==> src/rtl/adder_display_scan.sv <==
// adder_display_scan: WIDTH-bit adder with carry-in and a registered result.
// The result is shown on a time-multiplexed, multi-digit hex seven-segment
// display. Leading-zero blanking is optional.
//
// Capture modes on go (S):
//   00 sum         R <= A + B + Cin, full WIDTH+1-bit result
//   01 carry-only  R <= carry-out of A + B + Cin
//   10 accumulate  R <= R[WIDTH-1:0] + A + Cin; the new carry lands in R[WIDTH]
//   11 clear       R <= 0
module adder_display_scan #(
  parameter int WIDTH       = 8,
  parameter int DIGITS      = 3,
  parameter int REFRESH_DIV = 50000,
  parameter int BLANK_LZ    = 1
) (
  input  logic              clk,
  input  logic              rst,
  input  logic [WIDTH-1:0]  A,
  input  logic [WIDTH-1:0]  B,
  input  logic              Cin,
  input  logic [1:0]        S,
  input  logic              go,
  output logic [WIDTH:0]    result,
  output logic              valid,
  output logic [DIGITS-1:0] an,
  output logic [6:0]        seg
);

  localparam int RW = WIDTH + 1;
  localparam int DW = DIGITS * 4;
  localparam int CW = (REFRESH_DIV > 1) ? $clog2(REFRESH_DIV) : 1;
  localparam int IW = (DIGITS > 1) ? $clog2(DIGITS) : 1;

  // Reject parameter sets that cannot display the full result or cannot scan.
  generate
    if (DW < RW) begin : g_bad_digits
      $error("adder_display_scan: DIGITS*4 must be >= WIDTH+1");
    end
    if (REFRESH_DIV < 1) begin : g_bad_refresh
      $error("adder_display_scan: REFRESH_DIV must be >= 1");
    end
  endgenerate

  logic [RW-1:0] r_q, r_d;
  logic          valid_q, valid_d;
  logic [CW-1:0] cnt_q, cnt_d;
  logic [IW-1:0] idx_q, idx_d;

  logic [RW-1:0] sum_full;
  logic [RW-1:0] acc_full;

  // Compute the next result from the mode. Accumulate drops the old carry bit.
  always_comb begin
    sum_full = RW'(A) + RW'(B) + RW'(Cin);
    acc_full = RW'(r_q[WIDTH-1:0]) + RW'(A) + RW'(Cin);
    r_d      = r_q;
    valid_d  = go;
    if (go) begin
      case (S)
        2'b00:   r_d = sum_full;
        2'b01:   r_d = RW'(sum_full[WIDTH]);
        2'b10:   r_d = acc_full;
        default: r_d = '0;
      endcase
    end
  end

  // Advance the refresh counter. On its wrap, step the digit index, which
  // wraps from DIGITS-1 back to 0.
  always_comb begin
    cnt_d = cnt_q + CW'(1);
    idx_d = idx_q;
    if (cnt_q == CW'(REFRESH_DIV - 1)) begin
      cnt_d = '0;
      if (idx_q == IW'(DIGITS - 1)) begin
        idx_d = '0;
      end else begin
        idx_d = idx_q + IW'(1);
      end
    end
  end

  // Hold the result, the valid strobe and the scan position. Async reset wins over go.
  always_ff @(posedge clk or posedge rst) begin
    if (rst) begin
      r_q     <= '0;
      valid_q <= 1'b0;
      cnt_q   <= '0;
      idx_q   <= '0;
    end else begin
      r_q     <= r_d;
      valid_q <= valid_d;
      cnt_q   <= cnt_d;
      idx_q   <= idx_d;
    end
  end

  logic [DW-1:0]     r_ext;
  logic [DIGITS-1:0] zero_from;
  logic              above_nz;
  logic [3:0]        nib;
  logic              blank;
  logic [DIGITS-1:0] an_c;
  logic [6:0]        seg_hex;

  // Select the active nibble and its anode. A digit above 0 blanks when it and
  // every higher nibble are zero.
  always_comb begin
    r_ext     = DW'(r_q);
    above_nz  = 1'b0;
    zero_from = '0;
    nib       = 4'h0;
    blank     = 1'b0;
    an_c      = '1;
    for (int k = DIGITS - 1; k >= 0; k--) begin
      above_nz     = above_nz | (r_ext[k*4 +: 4] != 4'h0);
      zero_from[k] = ~above_nz;
    end
    for (int k = 0; k < DIGITS; k++) begin
      if (idx_q == IW'(k)) begin
        nib     = r_ext[k*4 +: 4];
        blank   = (BLANK_LZ != 0) && (k != 0) && zero_from[k];
        an_c[k] = 1'b0;
      end
    end
  end

  // Decode the hex nibble to active-low segments {g,f,e,d,c,b,a}.
  always_comb begin
    case (nib)
      4'h0:    seg_hex = 7'b1000000;
      4'h1:    seg_hex = 7'b1111001;
      4'h2:    seg_hex = 7'b0100100;
      4'h3:    seg_hex = 7'b0110000;
      4'h4:    seg_hex = 7'b0011001;
      4'h5:    seg_hex = 7'b0010010;
      4'h6:    seg_hex = 7'b0000010;
      4'h7:    seg_hex = 7'b1111000;
      4'h8:    seg_hex = 7'b0000000;
      4'h9:    seg_hex = 7'b0010000;
      4'hA:    seg_hex = 7'b0001000;
      4'hB:    seg_hex = 7'b0000011;
      4'hC:    seg_hex = 7'b1000110;
      4'hD:    seg_hex = 7'b0100001;
      4'hE:    seg_hex = 7'b0000110;
      default: seg_hex = 7'b0001110;
    endcase
  end

  assign result = r_q;
  assign valid  = valid_q;
  assign an     = an_c;
  assign seg    = blank ? 7'b1111111 : seg_hex;

endmodule
==> config.mk <==
export PLATFORM = asap7
export DESIGN_NAME = adder_display_scan
export DESIGN_NICKNAME = d
export VERILOG_FILES = /design/src/rtl/adder_display_scan.sv
export SDC_FILE = /design/constraint.sdc
export NUM_CORES = 1
export LEC_CHECK = 0
export ABC_AREA = 1
export BUFFER_PORTS_ARGS = -buffer_cell BUFx3_ASAP7_75t_R
export CAP_MARGIN = 20
export CORE_UTILIZATION = 44
export CORNER = TC
export DETAILED_ROUTE_END_ITERATION = 16
export GPL_TIMING_DRIVEN = 0
export PLACE_DENSITY_LB_ADDON = 0.05
export SYNTH_ARGS = -nofsm -noshare
export SYNTH_HDL_FRONTEND = slang
export SYNTH_SLANG_ARGS = --single-unit
==> constraint.sdc <==
# times in ps, capacitances in fF
create_clock -name clk -period 443 [get_ports clk]
set_clock_uncertainty 15 [all_clocks]
set_input_delay 22.15 -clock clk [delete_from_list [all_inputs] [get_ports clk]]
set_output_delay 22.15 -clock clk [all_outputs]
set_load 10 [all_outputs]
* After elaboration in Yosys (flattened, before gate mapping) *
Memory sizes are Yosys's and may differ from the RTL's.
Cells that the tools add are included.

word-level totals
  register bits = 28
  memories kept = 1
  output and inout bits = 20
  bits of input ports = 22
  ROM bits = 112

operators by class
  add/subtract/negate cells = 6
  reductions and logical operators = 3
  equal/unequal tests = 5
  mux-type cells = 12
  bitwise gates (word level) = 3

memories
  name             words  bits a word  rd ports  clocked after Yosys merged registers in  wr ports  RTL line  text
  (no name shown)  16     7            1         0                                        0         130       case (nib)

operators with widths
  kind                     number
  $pmux W9 S3              1
  $add A8 B8 Y9            2
  $add A9 B1 Y9            2
  $add A16 B1 Y16 const B  1
  $eq A16 B16 Y1 const B   1
  $mux W16                 1
  $mux W4                  3
  $mux W7                  1
  $mux W1                  5
  $eq A2 B1 Y1 const B     2
  $eq A2 B2 Y1 const B     2
  $logic_not A2 Y1         2
  $reduce_bool A4 Y1       1
  $add A2 B1 Y2 const B    1
  $mux W2                  1
  $not A1 Y1               2
  $or A1 B1 Y1             1

* Logic depth before layout (Yosys ltp) *
Gate-level depths: netlist (run 1).

  depth after elaboration = 6
  gate-level depth with buffers = 11
  gate-level depth less buffers = 11

* Worst setup path before layout (run 1) *
OpenSTA, ideal clock, no wires.

  path kind = register -> register
  start point = register r_q[0] (netlist: result[0])
  end point = register r_q[4] (netlist: result[4])
  setup time = 25.9 ps
  data arrival time = 316.3 ps
  stages on the path, launching flop included = 11
  path slack = 85.8 ps
  data required time = 402.1 ps
  cell sequence = DFFASRHQNx1 > INVx1 > FAx1 > INVx1 > FAx1 > INVx1 > NAND3x1 > AND2x2 > XNOR2x2 > NAND2x1 > AOI21x1

on the way
  cells in the longest elaborated chain, start to end = 3

RTL lines
  element                   RTL line  text
  start: declaration        44        logic [RW-1:0] r_q, r_d;
  start signal: assignment  91        r_q <= r_d;
  $add A8 B8 Y9             55        acc_full = RW'(r_q[WIDTH-1:0]) + RW'(A) + RW'(Cin);
  $add A9 B1 Y9             55
  $pmux W9 S3               59        case (S)

Every way passes these cells.
A chain may end at the register's enable or synchronous reset.

* Final worst setup path (run 1) *
  start point = register idx_q[1]
  end point = output port seg[0]

on the way
  cells in the longest elaborated chain, start to end = 6

RTL lines
  element                   RTL line  text
  start: declaration        47        logic [IW-1:0] idx_q, idx_d;
  start signal: assignment  94        idx_q <= idx_d;
  $logic_not A2 Y1          120       if (idx_q == IW'(k)) begin
  $mux W4 (3 in series)     120
  $mem_v2 Z16 W7            n/a
  $mux W7 *                 153       assign seg = blank ? 7'b1111111 : seg_hex;
  end: declaration          26        output logic [6:0] seg

Every way passes the cells marked *; elsewhere a longest branch is shown, timed or not.

==> qor.log, run 1 <==
INFO  logic_synthesis synth_fa_ha_area_frac=0.0200
INFO  pwr            power_density_cells=5320nW/um2
INFO  logic_synthesis netlist-cell-type-count=34
INFO  setup_path     timing.reg2reg.worst_path_depth=10
INFO  run            max-cap-violations=0
INFO  logic_synthesis synth_compound_area_frac=0.226
INFO  routing        drt-initial-drc-count=38
INFO  routing        avgRoutedWirePerCell=1.45um
INFO  clock_tree     clock_sinks=28
INFO  timing         final_hold_viol_count=0
INFO  timing         final-setup-viol-count=0
INFO  grt            first_pass_grt_wire_length=1.22mm
INFO  setup_path     cp_cell_sequence=NAND2x2 -> INVx4 -> AOI22x1 -> AND2x2 -> NOR2x1 -> OR3x2 -> NAND2x2 -> BUFx3
INFO  routing        routed_wirelength=709um
INFO  grt            use_m3=0.145
INFO  routing        drt_drc_violations_left=0
INFO  setup_path     timing.critical_path.to_type=output port
INFO  min_path       hp-class=in2reg
INFO  timing         timing_worst_slew_pin_value=238ps
INFO  grt            grt.m2_usage=0.152
INFO  floorplanning  top_level_ports=42
INFO  floorplanning  die_height=11.6um
INFO  clock_tree     h-tree-depth=1
INFO  floorplanning  rows=35
INFO  floorplanning  die-area=135um2
INFO  setup_path     setup.worst_path.start_class=register
INFO  layout         num_antenna_cells=0
INFO  timing         finalWorstPathRequiredPeriod=388ps
INFO  routing        num_vias=2,778
INFO  layout         final_util=0.537
INFO  run_status     outcome=finished clean
INFO  pwr            power.ir.vdd_worst=1760uV
INFO  grt            maximum_number_of_pins_on_one_net_before_global_route_repair=29
INFO  routing        route.antenna.remaining_nets=0
INFO  setup_path     worst-path-max-fanout=6
INFO  clock_tree     cts_tree=done
INFO  timing         slew_violations=0
INFO  setup_path     worst-endpoint-required=406ps
INFO  logic_synthesis syn_area=40.9um2
INFO  grt            grt_use_total=0.0681
INFO  clock_tree     clkLatencyLatePin=52ps
INFO  min_path       hold-path-cell-count=4
INFO  logic_synthesis yosys_warnings=1
INFO  logic_synthesis seq_area_frac_synth=0.260
INFO  timing         finalHoldWorstSlack=2.41ps
INFO  logic_synthesis synth-main-ff-cell=DFFASRHQNx1_ASAP7_75t_R
INFO  routing        viasPerCell=5.68
INFO  grt            grt_util_m4=0.0192
INFO  placement      gpl.final_weighted_congestion=0.508
INFO  placement      placement.io_buffers=39
INFO  grt            number_of_global_route_vias_before_repair=2,831
INFO  logic_synthesis dominant_combinational_cell_family_by_area_after_synthesis=simple AND/OR/NAND/NOR gates
INFO  setup_path     setup.worst_path.class=reg2out
INFO  setup_path     path_common_cell=NAND2x2_ASAP7_75t_R
INFO  logic_synthesis asyncSetResetFlopFracSynth=1.00
INFO  timing         rsz0062_at_grt=no
INFO  logic_synthesis synthCells=341
INFO  logic_synthesis synth-xor-area-share=0.0942
INFO  layout         area.growth.synth_to_final=18.6%
INFO  routing        first_pass_iters=3
INFO  timing         slew_headroom=0.257
INFO  floorplanning  die_w=11.6um
INFO  layout         finalInstanceArea=48.5um2
INFO  timing         max_clock_freq=2.58GHz
INFO  layout         finish.net_count=446
INFO  grt            gr-max-usage-layer=M2
INFO  timing         fin_setup_tns=0ps
INFO  pwr            p_leak=0.0342uW
INFO  clock_tree     cts.repair.resized=0
INFO  setup_path     data_arrival_time_of_the_worst_path=351ps
INFO  clock_tree     worst_setup_hold_path_clk_slew=48ps
INFO  timing         min_period_over_period=0.876
INFO  clock_tree     clockBufferDepth=2
INFO  logic_synthesis synth_seq_cells=28
INFO  floorplanning  core_area=90.3um2
INFO  setup_path     timing.critical_path.slowest_stage_cell=DFFASRHQNx1_ASAP7_75t_R
INFO  placement      postPlaceCellArea=47.5um2
INFO  logic_synthesis syn-mean-instance-area=0.120um2
INFO  setup_path     worst_path_largest_cell_delay=86ps
INFO  floorplanning  starting_utilization_of_the_core_area=0.452
INFO  clock_tree     cell_at_the_root_of_the_clock_tree=BUFx2_ASAP7_75t_R
INFO  clock_tree     numCtsBuffers=3
INFO  placement      detailedPlacementHpwl=619um
INFO  grt            globalRoute.totalOverflow=0
INFO  layout         drive_above_1_share=0.284
INFO  logic_synthesis synth_simple_gate_area_frac=0.308
## stage by stage
step,setup slack [ps],cells,power [uW]
2_1_floorplan,85.8,368,193
3_3_place_gp,117,477,222
3_5_place_dp,117,477,222
4_1_cts,51.7,489,260
5_1_grt,35.4,489,268
6_report,54.9,489,258
## final timing paths
path,endpoint,slack (ps),start
worst max-delay path,seg[0],55,idx_q[1]$_DFFE_PP0P_
worst min-delay path,result[3]$_DFFE_PP0P_,2,B[3]
worst max register to register,result[4]$_DFFE_PP0P_,111,result[0]$_DFFE_PP0P_
worst min register to register,cnt_q[0]$_DFF_PP0_,38,cnt_q[0]$_DFF_PP0_
max in group asynchronous,result[3]$_DFFE_PP0P_,366,rst
min in group asynchronous,cnt_q[4]$_DFF_PP0_,7,rst
## cells in the mapped netlist (3+ instances only)
master                   count  area share
XNOR2x2_ASAP7_75t_R         12       0.047
AND3x1_ASAP7_75t_R           5       0.011
AOI22x1_ASAP7_75t_R          3       0.011
AO21x1_ASAP7_75t_R           8       0.017
NAND2x2_ASAP7_75t_R          5       0.018
OA21x2_ASAP7_75t_R           4       0.010
INVx1_ASAP7_75t_R           59       0.063
OR4x1_ASAP7_75t_R            3      0.0075
AND2x2_ASAP7_75t_R          10       0.021
NAND3x1_ASAP7_75t_R          6       0.024
INVx2_ASAP7_75t_R            7       0.010
AOI21x1_ASAP7_75t_R         35        0.10
NAND2x1_ASAP7_75t_R         39       0.084
OAI21x1_ASAP7_75t_R         23       0.066
XOR2x2_ASAP7_75t_R          12       0.047
FAx1_ASAP7_75t_R             4       0.020
DFFASRHQNx1_ASAP7_75t_R     28        0.26
AO22x1_ASAP7_75t_R           4       0.013
BUFx2_ASAP7_75t_R            4      0.0071
NOR2x1_ASAP7_75t_R          50        0.11
## area by class of cell
cell class	instances	area (um2)
tap	70	2.04
fill	551	41.9
sequential	28	10.6
timing repair buffer	47	3.99
clock buffer	4	0.394
tie	28	1.22
multi-input combinational	237	26.5
inverter	68	3.15
buffer	7	0.583
## critical path: cells and delay by family (launching register included)
family	cells	cell delay (ps)
compound gates	1	33
flops	1	86
simple gates	5	132
buf+inv	2	44
## cells in the final DEF, fill, tap and decap left out, types with 3 or more instances in the layout
master | Yosys | final
INVx2_ASAP7_75t_R | 7 | 7
FAx1_ASAP7_75t_R | 4 | 4
AO22x1_ASAP7_75t_R | 4 | 4
OR4x1_ASAP7_75t_R | 3 | 3
BUFx2_ASAP7_75t_R | 4 | 15
OAI21x1_ASAP7_75t_R | 23 | 23
NAND3x1_ASAP7_75t_R | 6 | 6
AND2x2_ASAP7_75t_R | 10 | 10
DFFASRHQNx1_ASAP7_75t_R | 28 | 28
AND3x1_ASAP7_75t_R | 5 | 5
BUFx3_ASAP7_75t_R | 2 | 41
NOR2x1_ASAP7_75t_R | 50 | 50
AOI21x1_ASAP7_75t_R | 35 | 35
XNOR2x2_ASAP7_75t_R | 12 | 12
NAND2x2_ASAP7_75t_R | 5 | 5
INVx1_ASAP7_75t_R | 59 | 59
AOI22x1_ASAP7_75t_R | 3 | 3
AO21x1_ASAP7_75t_R | 8 | 8
TIEHIx1_ASAP7_75t_R | 1 | 28
NAND2x1_ASAP7_75t_R | 39 | 39
XOR2x2_ASAP7_75t_R | 12 | 12
OA21x2_ASAP7_75t_R | 4 | 4
## cell families after synthesis
kind of cell / Yosys count
compound gates: 80
xor+xnor: 24
fa+ha+maj: 4
buf+inv: 75
flops: 28
other cells: 1
simple gates: 129
## state kept, by name (all words and copies together) (netlist names)
signal and count:
idx_q 2, valid 1, result 9, cnt_q 16
## power breakdown
part	switching (uW)	internal [uW]	leakage [uW]
sequential	3.60	54.5	0.00448
clock	22.3	14.6	0.000443
combinational	104	58.3	0.0293
## layer usage
metal	vias to the layer above	wire length [um]
M1	1179	-
M2	1499	290
M3	82	354
M4	18	43
M5	0	19
M6	0	0
M7	-	0
## repair_timing
item,in CTS,in global routing
setup buffers,0,0
hold endpoints to repair,9,0
hold buffers,8,0
setup endpoints to repair,0,0
(Power assumes the default switching activity.)
==> run 2: changes to the inputs <==
Settings changed: ABC_AREA 1 to default, RECOVER_POWER from default to 50.
==> qor.log, run 2 <==
INFO  layout         area.sequential=10.6um2
INFO  routing        dr_wl_m4=52um
INFO  logic_synthesis syn_area=37.1um2
INFO  layout         num_antenna_cells=0
INFO  clock_tree     h-tree-depth=1
INFO  clock_tree     cell_at_the_root_of_the_clock_tree=BUFx2_ASAP7_75t_R
INFO  layout         area.growth.synth_to_final=18.7%
INFO  timing         rsz0062_at_grt=no
INFO  routing        route.antenna.remaining_nets=0
INFO  layout         multi_input_combinational_cell_area=23.7um2
INFO  setup_path     worst-path-max-fanout=9
INFO  clock_tree     clockBufferDepth=2
INFO  timing         slew_headroom=0.252
INFO  timing         slew_violations=0
INFO  run_status     outcome=finished clean
INFO  logic_synthesis seq_area_frac_synth=0.286
INFO  timing         finalWorstPathRequiredPeriod=428ps
INFO  placement      numPlacedInstances=412
INFO  routing        dr_wl_m3=342um
INFO  clock_tree     clkLatencyLatePin=54ps
INFO  routing        num_vias=2,753
INFO  clock_tree     cts_tree=done
INFO  floorplanning  core_area=81.3um2
INFO  grt            grt_use_total=0.0703
INFO  logic_synthesis yosysTopAreaCell=DFFASRHQNx1_ASAP7_75t_R
INFO  floorplanning  rows=33
INFO  setup_path     setup.worst_path.class=reg2out
INFO  placement      placement.io_buffers=36
INFO  floorplanning  starting_utilization_of_the_core_area=0.456
INFO  logic_synthesis yosys_warnings=1
INFO  grt            globalRoute.totalOverflow=0
INFO  timing         final_hold_viol_count=0
INFO  routing        routed_wirelength=714um
INFO  floorplanning  top_level_ports=42
INFO  logic_synthesis yosys.cell_count.top_type=INVx1_ASAP7_75t_R
INFO  clock_tree     numCtsBuffers=3
INFO  logic_synthesis netlist_top_cells_count=INVx1_ASAP7_75t_R (38), DFFASRHQNx1_ASAP7_75t_R (28), AND2x2_ASAP7_75t_R (20)
INFO  setup_path     setup.worst_path.start_class=register
INFO  layout         flip_flop_count_of_the_largest_register_all_copies_and_words_added=16
INFO  placement      gpl.final_weighted_congestion=0.520
INFO  clock_tree     worst_setup_hold_path_clk_slew=49ps
INFO  grt            number_of_global_route_vias_before_repair=2,521
INFO  floorplanning  die-area=125um2
INFO  layout         drive_above_1_share=0.463
INFO  min_path       hold-path-cell-count=4
INFO  routing        drt-initial-drc-count=75
INFO  logic_synthesis netlist_top_cells_area=DFFASRHQNx1_ASAP7_75t_R (29%), XNOR2x2_ASAP7_75t_R (7.4%), XOR2x2_ASAP7_75t_R (4.8%)
INFO  setup_path     worst-endpoint-required=406ps
INFO  routing        drt_drc_violations_left=0
INFO  grt            first_pass_grt_wire_length=1.16mm
INFO  routing        m2Wirelength=306um
INFO  routing        first_pass_iters=2
INFO  pwr            power.ir.vdd_worst=2060uV
INFO  setup_path     timing.reg2reg.worst_path_depth=7
INFO  placement      dpl_worst_slack=33.8ps
INFO  routing        top_layer=M5
INFO  setup_path     data_arrival_time_of_the_worst_path=390ps
INFO  layout         layout_commonest_cell=INVx1_ASAP7_75t_R
INFO  timing         finalHoldWorstSlack=3.03ps
INFO  layout         largest-register=cnt_q
INFO  placement      detailedPlacementHpwl=567um
INFO  logic_synthesis netlist.area_leader.share=0.286
INFO  layout         finish.net_count=383
INFO  logic_synthesis syn-mean-instance-area=0.131um2
INFO  routing        avgRoutedWirePerCell=1.69um
INFO  floorplanning  die_height=11.2um
INFO  floorplanning  die_w=11.2um
INFO  pwr            p_leak=0.0327uW
INFO  logic_synthesis synthCells=283
INFO  logic_synthesis synth_seq_cells=28
INFO  routing        viasPerCell=6.52
INFO  clock_tree     clock_sinks=28
INFO  logic_synthesis netlist-cell-type-count=36
INFO  layout         most-common-layout-cells=INVx1_ASAP7_75t_R (37), BUFx3_ASAP7_75t_R (31), BUFx2_ASAP7_75t_R (29), DFFASRHQNx1_ASAP7_75t_R (28), TIEHIx1_ASAP7_75t_R (28)
INFO  timing         min_period_over_period=0.965
INFO  timing         fin_setup_tns=0ps
INFO  grt            maximum_number_of_pins_on_one_net_before_global_route_repair=29
INFO  layout         fillerInstances=472
INFO  pwr            power_density_cells=5650nW/um2
INFO  setup_path     timing.critical_path.to_type=output port
INFO  timing         final-setup-viol-count=0
INFO  run            max-cap-violations=0
INFO  layout         final_cell_count_no_fill=422
INFO  timing         max_clock_freq=2.34GHz
INFO  logic_synthesis asyncSetResetFlopFracSynth=1.00
INFO  logic_synthesis synth-main-ff-cell=DFFASRHQNx1_ASAP7_75t_R
INFO  timing         timing_worst_slew_pin_value=239ps
INFO  min_path       hp-class=in2reg
INFO  timing         finalWorstSetupSlack=15.5ps
==> run 2: cell types whose count changed in the layout (fill, tap and decap cells not counted), moves of 13 or more <==
cell                 previous run  this run
OA211x2_ASAP7_75t_R             0        13
NAND2x1_ASAP7_75t_R            39        17
AOI21x1_ASAP7_75t_R            35         5
OAI21x1_ASAP7_75t_R            23        10
BUFx2_ASAP7_75t_R              15        29
INVx1_ASAP7_75t_R              59        37
NOR2x1_ASAP7_75t_R             50         3
MAJx2_ASAP7_75t_R               0        13
==> run 2: path summary, 6_finish.rpt <==
| kind | from | end | slack, ps |
|---|---|---|---|
| setup / recovery | result[6]$_DFFE_PP0P_ | seg[3] | 15 |
| hold / removal | S[1] | result[1]$_DFFE_PP0P_ | 3 |
| setup reg to reg | cnt_q[0]$_DFF_PP0_ | cnt_q[15]$_DFF_PP0_ | 25 |
| hold reg to reg | cnt_q[0]$_DFF_PP0_ | cnt_q[0]$_DFF_PP0_ | 44 |
| max in group asynchronous | rst | result[3]$_DFFE_PP0P_ | 366 |
| min in group asynchronous | rst | cnt_q[1]$_DFF_PP0_ | 8 |
==> run 2: final cells by class <==
type,instances,area share
multi-input cells,201,0.538
clock buffers,3,0.00497
inverters,38,0.0381
tie cells,28,0.0278
flip-flops and latches,28,0.241
clock inverters,1,0.00166
plain buffers,15,0.0249
repair buffers,42,0.0799
well taps,66,0.0437
==> run 2: layer usage <==
layer / GRT usage / up-vias
M1: - / 1091
M5: 0.0131 / 0
M2: 0.163 / 1550
M6: 0 / 0
M4: 0.0224 / 14
M7: 0 / -
M3: 0.143 / 98
==> run 2: report_power, final <==
| part | internal, uW | switching [uW] |
|---|---|---|
| clock | 8.06 | 23.0 |
| sequential | 53.9 | 4.94 |
| combinational | 67.6 | 91.2 |
==> run 2: what timing repair did <==
item / 4_1_cts / 5_1_grt
hold buffers: 6 / 0
resized for setup: 0 / 1
setup buffers: 0 / 0
hold endpoints to repair: 6 / 0
endpoints found under the setup margin: 0 / 1
==> run 2: through the flow <==
stage	power (uW)	util	cell area [um2]
2_1_floorplan	189	-	38.3
4_1_cts	251	0.542	44.1
6_report	249	0.541	44.0
3_5_place_dp	219	0.533	43.3
5_1_grt	258	0.541	44.0
3_3_place_gp	219	0.533	43.3
==> run 2: kinds of logic after synthesis <==
family | synth area share
AO/OA/AOI/OAI | 0.250
buffers and inverters | 0.0743
flip-flops | 0.286
other | 0.00118
adder cells (fa/ha/maj) | 0.0680
AND/OR/NAND/NOR | 0.199
XOR/XNOR | 0.121
==> run 2: worst max-delay path, cell delays in order, from the launching register on <==
cell,delay (ps)
DFFASRHQNx1_ASAP7_75t_R,84
INVx2_ASAP7_75t_R,29
OA211x2_ASAP7_75t_R,39
BUFx2_ASAP7_75t_R,29
INVx1_ASAP7_75t_R,29
XNOR2x2_ASAP7_75t_R,42
OR3x1_ASAP7_75t_R,29
INVx1_ASAP7_75t_R,9
OR3x1_ASAP7_75t_R,16
BUFx3_ASAP7_75t_R,29
==> run 3: changes to the inputs <==
Settings changed: CELL_PAD_IN_SITES_DETAIL_PLACEMENT from default to 1, CELL_PAD_IN_SITES_GLOBAL_PLACEMENT from default to 1, TNS_END_PERCENT from default to 1.
==> qor.log, run 3 (synthesized netlist as in run 2, its figures left out) <==
INFO  grt            first_pass_grt_wire_length=1.25mm
INFO  layout         final_cell_count_no_fill=423
INFO  grt            number_of_global_route_vias_before_repair=2,734
INFO  layout         drive_above_1_share=0.465
INFO  placement      detailedPlacementHpwl=607um
INFO  setup_path     data_arrival_time_of_the_worst_path=448ps
INFO  layout         area.growth.synth_to_final=19.0%
INFO  timing         final-setup-viol-count=0
INFO  timing         final_hold_viol_count=0
INFO  clock_tree     cts_tree=done
INFO  pwr            power_density_cells=5680nW/um2
INFO  routing        m2Wirelength=291um
INFO  floorplanning  die_w=11.2um
INFO  setup_path     timing.critical_path.slowest_stage_cell=DFFASRHQNx1_ASAP7_75t_R
INFO  setup_path     path_common_cell=OR5x1_ASAP7_75t_R
INFO  grt            maximum_number_of_pins_on_one_net_before_global_route_repair=29
INFO  routing        first_pass_iters=3
INFO  routing        top_layer=M5
INFO  layout         num_antenna_cells=0
INFO  run            max-cap-violations=0
INFO  routing        viasPerCell=6.53
INFO  clock_tree     cell_at_the_root_of_the_clock_tree=BUFx2_ASAP7_75t_R
INFO  timing         slew_violations=0
INFO  layout         layout_commonest_cell=INVx1_ASAP7_75t_R
INFO  grt            globalRoute.totalOverflow=0
INFO  layout         flip_flop_count_of_the_largest_register_all_copies_and_words_added=16
INFO  timing         timing_worst_slew_pin_value=238ps
INFO  pwr            p_leak=0.0329uW
INFO  clock_tree     worst_setup_hold_path_clk_slew=49ps
INFO  floorplanning  die_height=11.2um
INFO  timing         finalWorstPathRequiredPeriod=423ps
INFO  placement      placement.io_buffers=36
INFO  floorplanning  top_level_ports=42
INFO  placement      dpl_worst_slack=30.8ps
INFO  floorplanning  rows=33
INFO  grt            grt_use_total=0.0760
INFO  setup_path     timing.reg2reg.worst_path_depth=7
INFO  setup_path     setup.worst_path.class=reg2reg
INFO  clock_tree     h-tree-depth=1
INFO  routing        avgRoutedWirePerCell=1.78um
INFO  clock_tree     numCtsBuffers=3
INFO  setup_path     cp_cell_sequence=OR4x2 -> OR5x1 -> OR2x2 -> OR3x2 -> OR5x1 -> XOR2x2 -> AND2x4
INFO  placement      gpl.final_weighted_congestion=0.513
INFO  setup_path     worst-path-max-fanout=5
INFO  layout         largest-register=cnt_q
INFO  setup_path     setup.worst_path.start_class=register
INFO  floorplanning  die-area=125um2
INFO  timing         slew_headroom=0.255
INFO  setup_path     timing.critical_path.to_type=register
INFO  run_status     outcome=finished clean
INFO  routing        drt-initial-drc-count=73
INFO  layout         most-common-layout-cells=INVx1_ASAP7_75t_R (37), BUFx3_ASAP7_75t_R (34), DFFASRHQNx1_ASAP7_75t_R (28), TIEHIx1_ASAP7_75t_R (28), BUFx2_ASAP7_75t_R (27)
INFO  floorplanning  starting_utilization_of_the_core_area=0.456
INFO  setup_path     regToRegSetupSlack=20ps
INFO  routing        route.antenna.remaining_nets=0
INFO  placement      numPlacedInstances=412
INFO  pwr            power.ir.vdd_worst=1450uV
INFO  floorplanning  core_area=81.3um2
INFO  setup_path     worst_setup_path_endpoint=cnt_q[15]$_DFF_PP0_
INFO  setup_path     worst-endpoint-required=468ps
INFO  min_path       min-delay-start=A[1]
INFO  timing         finalWorstSetupSlack=19.8ps
INFO  setup_path     crit_start=cnt_q[0]$_DFF_PP0_
INFO  routing        routed_wirelength=753um
INFO  timing         rsz0062_at_grt=no
INFO  clock_tree     clock_sinks=28
INFO  clock_tree     clockBufferDepth=2
INFO  routing        drt_drc_violations_left=0
INFO  timing         fin_setup_tns=0ps
INFO  routing        dr_wl_m3=383um
INFO  timing         min_period_over_period=0.955
INFO  min_path       hp-class=in2reg
INFO  setup_path     crit-reg2reg-launch=cnt_q[0]$_DFF_PP0_
INFO  clock_tree     clkLatencyLatePin=54ps
INFO  routing        num_vias=2,762
INFO  setup_path     worst_path_largest_cell_delay=87ps
INFO  setup_path     r2r-end=cnt_q[15]$_DFF_PP0_
INFO  layout         finish.net_count=384
INFO  routing        dr_wl_m4=56um
INFO  timing         max_clock_freq=2.36GHz
## run 3: how the worst min path moves through the flow
stage | endpoint | slack, ps | depth (start not counted)
2_1_floorplan | valid$_DFF_PP0_ | -3 | 0
3_3_place_gp | valid$_DFF_PP0_ | 20 | 1
3_5_place_dp | valid$_DFF_PP0_ | 20 | 1
4_1_cts | result[1]$_DFFE_PP0P_ | 1 | 4
5_1_grt | result[0]$_DFFE_PP0P_ | 1 | 4
6_report | result[1]$_DFFE_PP0P_ | 2 | 4
## run 3: per-layer routing
layer | global-route usage | vias up
M3 | 0.165 | 101
M5 | 0.0172 | 0
M2 | 0.163 | 1548
M6 | 0 | 0
M1 | - | 1093
M4 | 0.0224 | 20
M7 | 0 | -
## run 3: per-stage QoR
step	instance area (um2)	hold slack (ps)	util	power, uW
after floorplan	38.3	-3.23	-	189
after global placement	43.3	19.7	0.533	219
after detailed placement	43.3	19.7	0.533	220
after CTS	44.0	1.05	0.541	251
after global routing	44.1	1.17	0.543	260
final	44.1	1.87	0.543	251
## run 3: area by class of cell
type,count,area (um2)
fill,614,37.2
multi-input combinational,201,23.7
sequential,28,10.6
timing repair buffer,43,3.63
tap,66,1.92
inverter,38,1.68
tie,28,1.22
buffer,15,1.09
clock buffer,3,0.219
clock inverter,1,0.0729
## run 3: power by group
part           leakage, uW  internal [uW]  switching (uW)
Combinational       0.0283           68.8            91.2
Clock             0.000281           8.08            23.6
Sequential         0.00437           53.9            4.90
Total               0.0329            131             120
## run 3: repair_timing
item | in CTS | in global routing
hold buffers | 5 | 0
gates resized for setup | 1 | 0
endpoints found under the setup margin | 1 | 1
setup buffers | 0 | 2
cloned | 0 | 0
endpoints found under the hold margin | 6 | 0
## run 3: critical path: cells and delay by family (launching register included)
kind / cells / cell delay (ps)
and+or+nand+nor: 6 / 267
DFF: 1 / 87
xor gates and xnor gates: 1 / 39
